--- config.mk ---
export PLATFORM = asap7
export DESIGN_NAME = mac_sequencer
export DESIGN_NICKNAME = d
export VERILOG_FILES = /design/src/rtl/mac_pkg.sv /design/src/rtl/mac_datapath.sv /design/src/rtl/mac_sequencer.sv
export SDC_FILE = /design/constraint.sdc
export NUM_CORES = 1
export LEC_CHECK = 0
export ABC_AREA = 1
export BUFFER_PORTS_ARGS = -buffer_cell BUFx2_ASAP7_75t_R
export CORE_MARGIN = 1
export CORE_UTILIZATION = 45
export CORNER = TC
export CTS_CLUSTER_DIAMETER = 40
export DETAILED_ROUTE_END_ITERATION = 10
export PLACE_DENSITY = 0.63
export SKIP_LAST_GASP = 1
export SYNTH_ARGS = -nofsm -noshare
export SYNTH_HDL_FRONTEND = slang
export SYNTH_SLANG_ARGS = --single-unit
--- constraint.sdc ---
# times in ps, capacitances in fF
create_clock -name clk -period 1700 [get_ports clk]
set_clock_uncertainty 15 [all_clocks]
set_input_delay 255 -clock clk [delete_from_list [all_inputs] [get_ports clk]]
set_output_delay 255 -clock clk [all_outputs]
set_load 5 [all_outputs]
--- src/rtl/mac_pkg.sv ---
// Shared definitions for the MAC sequencer: FSM state encoding and result-register geometry.
package mac_pkg;

    typedef enum logic [2:0] {
        S_IDLE,
        S_ISSUE,
        S_MAC,
        S_WRITE,
        S_DONE
    } state_t;

    localparam int RES_BASE   = 2;
    localparam int RES_ADDR_W = 4;
    localparam int RES_DATA_W = 16;

endpackage

--- src/rtl/mac_datapath.sv ---
// Unsigned multiply-accumulate: zero-extended product added into a wrapping accumulator.
module mac_datapath #(
    parameter int DATA_W = 8,
    parameter int ACC_W  = 16
) (
    input  logic              clk,
    input  logic              rst,
    input  logic              i_clear,
    input  logic              i_en,
    input  logic [DATA_W-1:0] i_a,
    input  logic [DATA_W-1:0] i_b,
    output logic [ACC_W-1:0]  o_sum
);

    logic [2*DATA_W-1:0] w_prod;
    logic [ACC_W-1:0]    r_acc;

    assign w_prod = {{DATA_W{1'b0}}, i_a} * {{DATA_W{1'b0}}, i_b};

    // o_sum is the value the accumulator takes on an enabled edge, so the
    // sequencer can capture the final dot product in the same cycle.
    assign o_sum = r_acc + ACC_W'(w_prod);

    always_ff @(posedge clk or posedge rst) begin
        if (rst) begin
            r_acc <= '0;
        end else if (i_clear) begin
            r_acc <= '0;
        end else if (i_en) begin
            r_acc <= o_sum;
        end
    end

endmodule

--- src/rtl/mac_sequencer.sv ---
// Sequences NUM_RESULTS dot products over a synchronous operand memory and writes each
// result into the downstream result register (mac_en=1, wr=0, address=RES_BASE+index).
module mac_sequencer
    import mac_pkg::*;
#(
    parameter int DATA_W      = 8,
    parameter int ACC_W       = 16,
    parameter int VEC_LEN     = 4,
    parameter int NUM_RESULTS = 8,
    parameter int RES_BASE    = mac_pkg::RES_BASE,
    parameter int ADDR_W      = 5
) (
    input  logic                  clk,
    input  logic                  rst,
    input  logic                  start,
    output logic                  busy,
    output logic                  done,
    output logic                  op_rd,
    output logic [ADDR_W-1:0]     op_addr,
    input  logic [DATA_W-1:0]     a_data,
    input  logic [DATA_W-1:0]     b_data,
    output logic                  res_mac_en,
    output logic                  res_wr,
    output logic [RES_ADDR_W-1:0] res_address,
    output logic [ACC_W-1:0]      res_din
);

    localparam int R_W = (NUM_RESULTS > 1) ? $clog2(NUM_RESULTS) : 1;
    localparam int E_W = (VEC_LEN > 1) ? $clog2(VEC_LEN) : 1;

    state_t                r_state;
    state_t                w_next;
    logic [R_W-1:0]        r_row;
    logic [E_W-1:0]        r_elem;
    logic [RES_ADDR_W-1:0] r_res_address;
    logic [ACC_W-1:0]      r_res_din;
    logic [ACC_W-1:0]      w_sum;
    logic                  w_clear;
    logic                  w_acc_en;
    logic                  w_last_elem;
    logic                  w_last_row;

    assign w_last_elem = (r_elem == E_W'(VEC_LEN - 1));
    assign w_last_row  = (r_row == R_W'(NUM_RESULTS - 1));

    assign op_addr     = ADDR_W'(r_row) * ADDR_W'(VEC_LEN) + ADDR_W'(r_elem);
    assign res_wr      = 1'b0;
    assign res_address = r_res_address;
    assign res_din     = r_res_din;

    mac_datapath #(
        .DATA_W (DATA_W),
        .ACC_W  (ACC_W)
    ) u_datapath (
        .clk     (clk),
        .rst     (rst),
        .i_clear (w_clear),
        .i_en    (w_acc_en),
        .i_a     (a_data),
        .i_b     (b_data),
        .o_sum   (w_sum)
    );

    always_ff @(posedge clk or posedge rst) begin
        if (rst) begin
            r_state <= S_IDLE;
        end else begin
            r_state <= w_next;
        end
    end

    always_comb begin
        w_next     = r_state;
        busy       = 1'b0;
        done       = 1'b0;
        op_rd      = 1'b0;
        res_mac_en = 1'b0;
        w_clear    = 1'b0;
        w_acc_en   = 1'b0;
        case (r_state)
            S_IDLE: begin
                if (start) begin
                    w_next  = S_ISSUE;
                    w_clear = 1'b1;
                end
            end
            S_ISSUE: begin
                busy   = 1'b1;
                op_rd  = 1'b1;
                w_next = S_MAC;
            end
            S_MAC: begin
                busy     = 1'b1;
                w_acc_en = 1'b1;
                w_next   = w_last_elem ? S_WRITE : S_ISSUE;
            end
            S_WRITE: begin
                busy       = 1'b1;
                res_mac_en = 1'b1;
                w_clear    = 1'b1;
                w_next     = w_last_row ? S_DONE : S_ISSUE;
            end
            S_DONE: begin
                busy   = 1'b1;
                done   = 1'b1;
                w_next = S_IDLE;
            end
            default: w_next = S_IDLE;
        endcase
    end

    // The result is captured on the last MAC edge so it is already stable throughout WRITE;
    // address and data then hold until the next result overwrites them.
    always_ff @(posedge clk or posedge rst) begin
        if (rst) begin
            r_row         <= '0;
            r_elem        <= '0;
            r_res_address <= '0;
            r_res_din     <= '0;
        end else begin
            case (r_state)
                S_IDLE: begin
                    if (start) begin
                        r_row  <= '0;
                        r_elem <= '0;
                    end
                end
                S_MAC: begin
                    if (w_last_elem) begin
                        r_res_din     <= w_sum;
                        r_res_address <= RES_ADDR_W'(RES_BASE) + RES_ADDR_W'(r_row);
                    end else begin
                        r_elem <= r_elem + 1'b1;
                    end
                end
                S_WRITE: begin
                    if (!w_last_row) begin
                        r_row  <= r_row + 1'b1;
                        r_elem <= '0;
                    end
                end
                default: ;
            endcase
        end
    end

endmodule

==> results.sh, run 1 <==
export IMPL_antennaDiodeCount=0
export IMPL_fin_area_sq_um=69.9
export IMPL_die_y_um=13.9
export IMPL_synth_area_per_cell_sq_um=0.125
export IMPL_cts_tree="done"
export IMPL_initial_core_util=0.461
export IMPL_fillers=786
export IMPL_worst_pin_slew_ps=192
export IMPL_first_global_vias=3794
export IMPL_ctsLongestPathBuffers=2
export IMPL_clk_pin_slew_worst_paths_ps=25
export IMPL_final_cell_mix="108 x INVx1, 54 x AND2x2, 49 x NOR2x1, 47 x BUFx2, 46 x FAx1"
export IMPL_clk_latency_ps=57
export IMPL_critical_path_buf_inv_count=4
export IMPL_seqCellArea_sq_um=16.7
export IMPL_end_kind="register"
export IMPL_p_leak_nw=46.4
export IMPL_grt_usage=0.0703
export IMPL_vias=3982
export IMPL_startpoint_type="primary input"
export IMPL_multi_input_area_sq_um=39.7
export IMPL_grt_setup_unrepaired="false"
export IMPL_ant_nets=0
export IMPL_critPathMaxStageDelay_ps=77
export IMPL_dr_pass1_iters=4
export IMPL_cts_hold_buf=0
export IMPL_tns_ps=0
export IMPL_crit_chain="BUFx2 > NAND2x1 > FAx1 > INVx1 > FAx1 > INVx1 > AOI21x1 > OR3x1 > AND2x2 > FAx1 > INVx1 > FAx1 > OA21x2 > OAI21x1 > AOI211x1 > AO21x1 > OA21x2 > XOR2x2 > OAI22x1"
export IMPL_max_freq_ghz=1.27
export IMPL_num_io_pins=49
export IMPL_crit_top_cell="FAx1"
export IMPL_yosysSeqAreaShare=0.263
export IMPL_critPathRequiredTime_ps=1720
export IMPL_dieArea_sq_um=192
export IMPL_synth_area_sq_um=63.3
export IMPL_syn_inst=508
export IMPL_post_place_ws_ps=854
export IMPL_wl_m4_um=68
export IMPL_wl_m3_um=510
export IMPL_grt_max_degree=45
export IMPL_numPortBuffers=47
export IMPL_viasPerCell=5.94
export IMPL_wirelength_um=1050
export IMPL_arrival_ps=804
export IMPL_ys_ff_latch=44
export IMPL_cp_max_fo=9
export IMPL_area_delta_synth_final_pct=10.4
export IMPL_p_per_area_nw_per_um2=2330
export IMPL_utilization=0.509
export IMPL_drc_errors=0
export IMPL_die_w_um=13.9
export IMPL_m2Wirelength_um=446
export IMPL_synthTopCellsByArea="DFFASRHQNx1 26%, FAx1 15%, XOR2x2 7.8%, INVx1 7.5%, AND2x2 7.5%"
export IMPL_drt_iter0_drc=78
export IMPL_layout_commonest_cell="INVx1"
export IMPL_cts_setup_buffers=0
export IMPL_drive_gt1_frac=0.288
export IMPL_slowest_stage="FAx1"
export IMPL_cts_resized=0
export IMPL_fin_crit_sh=0.461
export IMPL_core_rowCount=43
export IMPL_ys_warn_count=1
export IMPL_min_path_type="register to register"
export IMPL_drv_slew=0
export IMPL_slew_headroom=0.400
export IMPL_grt_remaining_overflow=0
export IMPL_gp_congestion=0.547
export IMPL_yosysTopAreaCell="DFFASRHQNx1"
export IMPL_crit_family="adder cells"
export IMPL_power_mw=0.163
export IMPL_worst_setup_path_type="primary input to register"
export IMPL_grt_first_pass_wirelength_um=1800
export IMPL_clkSinkCount=44
export IMPL_h_tree_depth=2
export IMPL_peakVddDrop_mv=0.631
export IMPL_core_area_sq_um=137
export IMPL_numCtsBuffers=5
export IMPL_synth_top_cell_area_share=0.263
export IMPL_wl_per_cell_um=1.56
export IMPL_place_hpwl_um=892
export IMPL_period_needed_ps=784
export IMPL_top_layer="M5"
export IMPL_cts_root_buffer="BUFx4"
export IMPL_placed_area_sq_um=69.3
export IMPL_setup_viol=0
export IMPL_fin_nets=649
export IMPL_fin_ws_ps=916
export IMPL_outcome="finished clean"
export IMPL_ys_types=36
export IMPL_hold_viol=0
export IMPL_max_cap_viol_count=0
-- cells in the mapped netlist --
cell and n:
BUFx6f 4, NAND2x1 37, TIELOx1 1, AND3x1 9, MAJx2 1, AOI22x1 3
XOR2x1 3, OR3x1 3, BUFx2 15, OAI22x1 8, OR2x2 2, NAND2x2 1
AOI221x1 1, DFFASRHQNx1 44, TIEHIx1 1, AND4x1 2, XNOR2x2 10, XOR2x2 31
AO32x1 4, FAx1 46, BUFx3 1, AO22x1 6, OR4x1 2, AOI21x1 10
AO21x1 23, BUFx4f 2, AND2x4 1, OAI21x1 11, AO21x2 2, INVx1 109
XNOR2x1 1, AOI211x1 1, AND2x2 54, OA21x2 8, INVx2 2, NOR2x1 49
-- sequential cells by signal, summed over array words and instances, names as in the netlist --
name and cells:
res_address 4, r_state 3, u_datapath.r_acc 16, r_elem 2, r_row 3, res_din 16
-- cell families (layout without fill, tap and decap cells) --
group	Yosys count	after routing	synth area share
DFF	44	44	0.263
AOI/OAI and AO/OA	77	77	0.138
other	2	45	0.00138
xor gates and xnor gates	45	45	0.115
and+or+nand+nor	160	160	0.224
buffers and inverters	133	166	0.109
adders and majority gates	47	47	0.150
-- per-stage QoR --
step,cells,hold WS [ps]
floorplan,551,40.2
global placement,663,42.3
detailed placement,663,42.4
CTS,670,41.5
global route,670,43.9
finish,670,41.1
-- final timing paths --
path,start,endpoint,slack (ps),cells after the start
min in group asynchronous,rst,r_state[1],223,2
min reg2reg,r_elem[1],r_elem[1],41,1
max in group asynchronous,rst,res_din[2],1407,2
min,r_elem[1],r_elem[1],41,1
max,a_data[3],u_datapath.r_acc[12],916,19
max reg2reg,u_datapath.r_acc[4],u_datapath.r_acc[12],1082,17
-- routing by layer --
| layer | vias to the layer above | global-route usage |
|---|---|---|
| M1 | 1522 | - |
| M2 | 2285 | 0.175 |
| M3 | 157 | 0.137 |
| M4 | 18 | 0.0146 |
| M5 | 0 | 0.0182 |
| M6 | 0 | 0 |
| M7 | - | 0 |
-- worst register-to-register path: cells and delay by family (launching register included) --
family | cells | stage delay (ps)
AND/OR/NAND/NOR | 2 | 52
XOR/XNOR | 1 | 30
AO/OA/AOI/OAI | 7 | 145
adder cells (fa/ha/maj) | 4 | 206
flip-flops | 1 | 78
buffers and inverters | 3 | 71
-- power by group --
part	internal, mW	switching [mW]	leakage (nW)	total (mW)
logic	0.0483	0.0648	38.4	0.113
clock network	0.00584	0.00965	0.750	0.0155
registers	0.0315	0.00245	7.32	0.0340
total	0.0857	0.0769	46.4	0.163
-- cell type report --
class,instances,area share
sequential,44,0.239
tap,86,0.0359
clock inverter,2,0.00209
multi-input combinational,329,0.568
inverter,111,0.0701
clock buffer,5,0.00730
tie,45,0.0282
timing repair buffer,48,0.0503
(Power assumes the default switching activity.)
==> inputs of run 2 (changes only) <==
Settings changed: PLACE_DENSITY 0.63 to 0.66.
Clock period 1700 ps to 685 ps, I/O delays scaled along.
==> results.sh, run 2 (synthesis gave the netlist of run 1 again) <==
export IMPL_outcome="finished clean"
export IMPL_max_freq_ghz=1.60
export IMPL_fin_crit_sh=0.910
export IMPL_worst_pin_slew_ps=195
export IMPL_post_place_ws_ps=-3.48
export IMPL_startpoint_type="primary input"
export IMPL_ctsLongestPathBuffers=2
export IMPL_vias=4055
export IMPL_wirelength_um=1040
export IMPL_whs_ps=41.5
export IMPL_numCtsBuffers=5
export IMPL_dr_pass1_iters=4
export IMPL_numPortBuffers=47
export IMPL_p_leak_nw=47.4
export IMPL_fillers=733
export IMPL_cts_tree="done"
export IMPL_placed_area_sq_um=69.8
export IMPL_grt_max_degree=45
export IMPL_end_kind="register"
export IMPL_m2Wirelength_um=425
export IMPL_grt_first_pass_wirelength_um=1800
export IMPL_die_w_um=13.9
export IMPL_gp_congestion=0.536
export IMPL_wl_per_cell_um=1.54
export IMPL_r2r_slack_ps=76
export IMPL_worst_setup_path_type="primary input to register"
export IMPL_top_layer="M5"
export IMPL_dieArea_sq_um=192
export IMPL_clk_pin_slew_worst_paths_ps=25
export IMPL_clkSinkCount=44
export IMPL_ant_nets=0
export IMPL_max_cap_viol_count=0
export IMPL_core_area_sq_um=137
export IMPL_drive_gt1_frac=0.296
export IMPL_cts_setup_buffers=0
export IMPL_layout_commonest_cell="INVx1"
export IMPL_wl_m3_um=512
export IMPL_place_hpwl_um=907
export IMPL_drt_iter0_drc=78
export IMPL_critPathMaxStageDelay_ps=74
export IMPL_area_delta_synth_final_pct=11.6
export IMPL_drv_slew=0
export IMPL_antennaDiodeCount=0
export IMPL_peakVddDrop_mv=1.45
export IMPL_first_global_vias=3962
export IMPL_p_per_area_nw_per_um2=5830
export IMPL_die_y_um=13.9
export IMPL_cts_hold_buf=0
export IMPL_slew_headroom=0.389
export IMPL_critPathRequiredTime_ps=706
export IMPL_initial_core_util=0.461
export IMPL_cts_root_buffer="BUFx4"
export IMPL_r2r_start="u_datapath.r_acc[4]"
export IMPL_fin_ws_ps=61.9
export IMPL_hold_viol=0
export IMPL_h_tree_depth=2
export IMPL_viasPerCell=5.99
export IMPL_fin_area_sq_um=70.7
export IMPL_hp_start="r_elem[1]"
export IMPL_fin_nets=655
export IMPL_clk_latency_ps=57
export IMPL_wl_m4_um=81
export IMPL_reg2reg_to="u_datapath.r_acc[12]"
export IMPL_drc_errors=0
export IMPL_crit_chain="BUFx2 > NAND2x1 > FAx1 > INVx1 > FAx1 > INVx1 > AOI21x1 > OR3x1 > AND2x2 > FAx1 > INVx1 > FAx1 > OA21x2 > OAI21x1 > AOI211x1 > AO21x1 > OA21x2 > XOR2x2 > OAI22x1"
export IMPL_tns_ps=0
export IMPL_core_rowCount=43
export IMPL_final_cell_mix="108 x INVx1, 54 x AND2x2, 49 x NOR2x1, 47 x BUFx2, 46 x FAx1"
export IMPL_setup_viol=0
export IMPL_crit_top_cell="FAx1"
export IMPL_startpoint="a_data[3]"
export IMPL_period_needed_ps=623
export IMPL_cp_max_fo=9
export IMPL_num_io_pins=49
export IMPL_grt_setup_unrepaired="false"
export IMPL_slowest_stage="FAx1"
export IMPL_cts_resized=0
export IMPL_endpoint="u_datapath.r_acc[12]"
export IMPL_arrival_ps=644
export IMPL_grt_remaining_overflow=0
export IMPL_min_path_type="register to register"
export IMPL_rr_worst_depth=17
export IMPL_grt_usage=0.0700
[run 2: cell count changes in the layout (fill, tap and decap cells not counted), sizes merged]
cell / change
BUF: +7
[run 2: layout make-up]
cell class | count | area [sq um] | area share
repair buffers | 54 | 4.04 | 0.0572
multi-input cells | 329 | 39.7 | 0.562
well taps | 86 | 2.51 | 0.0355
tie cells | 45 | 1.97 | 0.0279
inverters | 111 | 4.90 | 0.0693
clock buffers | 6 | 0.714 | 0.0101
clock inverters | 2 | 0.160 | 0.00227
flip-flops and latches | 44 | 16.7 | 0.236
[run 2: worst min-delay path by stage]
stage / endpoint / cells past startpoint
detailed placement: r_elem[1] / 1
finish: r_elem[1] / 1
global placement: r_elem[1] / 1
global route: r_elem[1] / 1
floorplan: r_elem[1] / 1
CTS: r_elem[1] / 1
[run 2: worst max-delay path, delay by kind of cell]
family / cells / cell delay [ps]
XOR/XNOR: 1 / 29
AO/OA/AOI/OAI: 7 / 142
AND/OR/NAND/NOR: 3 / 71
buffers and inverters: 4 / 98
adder cells (fa/ha/maj): 4 / 197
[run 2: power by group]
group          internal (mW)  total (mW)  switching [mW]
combinational          0.121       0.282           0.160
clock                 0.0207      0.0458          0.0252
sequential            0.0782      0.0847         0.00653
[run 2: per-stage QoR]
| step | cells | utilization | total power, mW |
|---|---|---|---|
| after global routing | 677 | 0.515 | 0.431 |
| after global placement | 669 | 0.508 | 0.367 |
| after floorplan | 551 | - | 0.335 |
| final | 677 | 0.515 | 0.412 |
| after CTS | 677 | 0.515 | 0.415 |
| after detailed placement | 669 | 0.508 | 0.370 |
[run 2: metal layers]
| metal | vias up | track usage |
|---|---|---|
| M7 | - | 0 |
| M6 | 0 | 0 |
| M5 | 0 | 0.0154 |
| M4 | 20 | 0.0142 |
| M3 | 199 | 0.141 |
| M2 | 2299 | 0.171 |
| M1 | 1537 | - |
==> inputs of run 3 (changes only) <==
Settings changed: CORE_MARGIN 1 to 2, PLACE_DENSITY 0.66 to 0.69.
==> results.sh, run 3 (synthesis gave the netlist of run 1 again) <==
export IMPL_core_area_sq_um=137
export IMPL_min_to="r_elem[1]"
export IMPL_m2Wirelength_um=461
export IMPL_clk_pin_slew_worst_paths_ps=24
export IMPL_p_per_area_nw_per_um2=5840
export IMPL_grt_remaining_overflow=0
export IMPL_place_hpwl_um=947
export IMPL_antennaDiodeCount=0
export IMPL_die_y_um=15.9
export IMPL_grt_max_degree=45
export IMPL_cp_max_fo=9
export IMPL_peakVddDrop_mv=1.56
export IMPL_clkSinkCount=44
export IMPL_p_leak_nw=47.3
export IMPL_final_cell_mix="109 x INVx1, 54 x AND2x2, 49 x NOR2x1, 47 x BUFx2, 46 x FAx1"
export IMPL_cts_resized=0
export IMPL_cts_root_buffer="BUFx4"
export IMPL_grt_setup_unrepaired="false"
export IMPL_max_freq_ghz=1.60
export IMPL_dieArea_sq_um=252
export IMPL_max_cap_viol_count=0
export IMPL_cts_hold_buf=0
export IMPL_slew_headroom=0.360
export IMPL_fin_nets=654
export IMPL_layout_commonest_cell="INVx1"
export IMPL_rr_worst_depth=17
export IMPL_die_w_um=15.9
export IMPL_ant_nets=0
export IMPL_wl_m3_um=500
export IMPL_wl_m4_um=92
export IMPL_wirelength_um=1080
export IMPL_area_delta_synth_final_pct=11.4
export IMPL_hold_viol=0
export IMPL_drt_iter0_drc=110
export IMPL_grt_usage=0.0552
export IMPL_wl_per_cell_um=1.60
export IMPL_drive_gt1_frac=0.293
export IMPL_drc_errors=0
export IMPL_setup_viol=0
export IMPL_vias=4039
export IMPL_arrival_ps=648
export IMPL_initial_core_util=0.463
export IMPL_num_io_pins=49
export IMPL_min_path_type="register to register"
export IMPL_h_tree_depth=2
export IMPL_worst_pin_slew_ps=205
export IMPL_cts_setup_buffers=0
export IMPL_clk_latency_ps=58
export IMPL_fin_area_sq_um=70.6
export IMPL_tns_ps=0
export IMPL_ctsLongestPathBuffers=2
export IMPL_whs_ps=42.3
export IMPL_outcome="finished clean"
export IMPL_critPathRequiredTime_ps=706
export IMPL_first_global_vias=3959
export IMPL_startpoint_type="primary input"
export IMPL_numCtsBuffers=5
export IMPL_core_rowCount=43
export IMPL_gp_congestion=0.564
export IMPL_dr_pass1_iters=4
export IMPL_r2r_start="u_datapath.r_acc[4]"
export IMPL_numPortBuffers=47
export IMPL_viasPerCell=5.97
export IMPL_hp_start="r_elem[1]"
export IMPL_drv_slew=0
export IMPL_r2r_slack_ps=69
export IMPL_whs_path_depth=1
export IMPL_cts_tree="done"
export IMPL_grt_first_pass_wirelength_um=1860
export IMPL_end_kind="register"
export IMPL_worst_setup_path_type="primary input to register"
export IMPL_placed_area_sq_um=69.7
export IMPL_fin_crit_sh=0.915
export IMPL_reg2reg_to="res_din[14]"
export IMPL_period_needed_ps=627
[run 3: critical path: stages]
cell      delay (ps)
BUFx2             28
NAND2x1           19
FAx1              56
INVx1             19
FAx1              80
INVx1             26
AOI21x1           16
OR3x1             29
AND2x2            22
FAx1              30
INVx1             26
FAx1              34
OA21x2            30
OAI21x1           13
AOI211x1          17
AO21x1            27
OA21x2            27
XOR2x2            29
AOI21x1           14
[run 3: report_power, final]
| part | internal (mW) | switching [mW] |
|---|---|---|
| Sequential | 0.0782 | 0.00620 |
| Combinational | 0.121 | 0.161 |
| Clock | 0.0207 | 0.0251 |
[run 3: area by class of cell]
| type | instances | area, sq um |
|---|---|---|
| well taps | 86 | 2.51 |
| flip-flops and latches | 44 | 16.7 |
| tie cells | 45 | 1.97 |
| repair buffers | 53 | 3.95 |
| fillers | 757 | 66.1 |
| clock inverters | 2 | 0.160 |
| multi-input cells | 329 | 39.7 |
| inverters | 111 | 4.88 |
| clock buffers | 6 | 0.714 |
[run 3: per-layer routing]
layer	vias to the layer above	track usage	part of all wire
M7	-	0	0
M6	0	0	0
M5	0	0.0100	0.022
M4	21	0.0135	0.085
M3	183	0.107	0.46
M2	2299	0.138	0.43
M1	1536	-	-
[run 3: per-stage QoR]
step | util | std cells | power, mW | setup WS [ps]
after global routing | 0.516 | 676 | 0.432 | 36.9
after detailed placement | 0.510 | 668 | 0.370 | 0.0211
after CTS | 0.516 | 676 | 0.416 | 61.8
after global placement | 0.510 | 668 | 0.367 | 9.35
final | 0.516 | 676 | 0.412 | 58.5
after floorplan | - | 551 | 0.335 | 33.2
[run 3: how the worst max path moves through the flow]
stage,start,cells after the start,to
after CTS,a_data[3],19,res_din[14]
after detailed placement,a_data[3],19,res_din[14]
after floorplan,b_data[1],19,u_datapath.r_acc[14]
final,a_data[3],19,res_din[14]
after global placement,a_data[3],19,res_din[14]
after global routing,a_data[3],19,res_din[14]
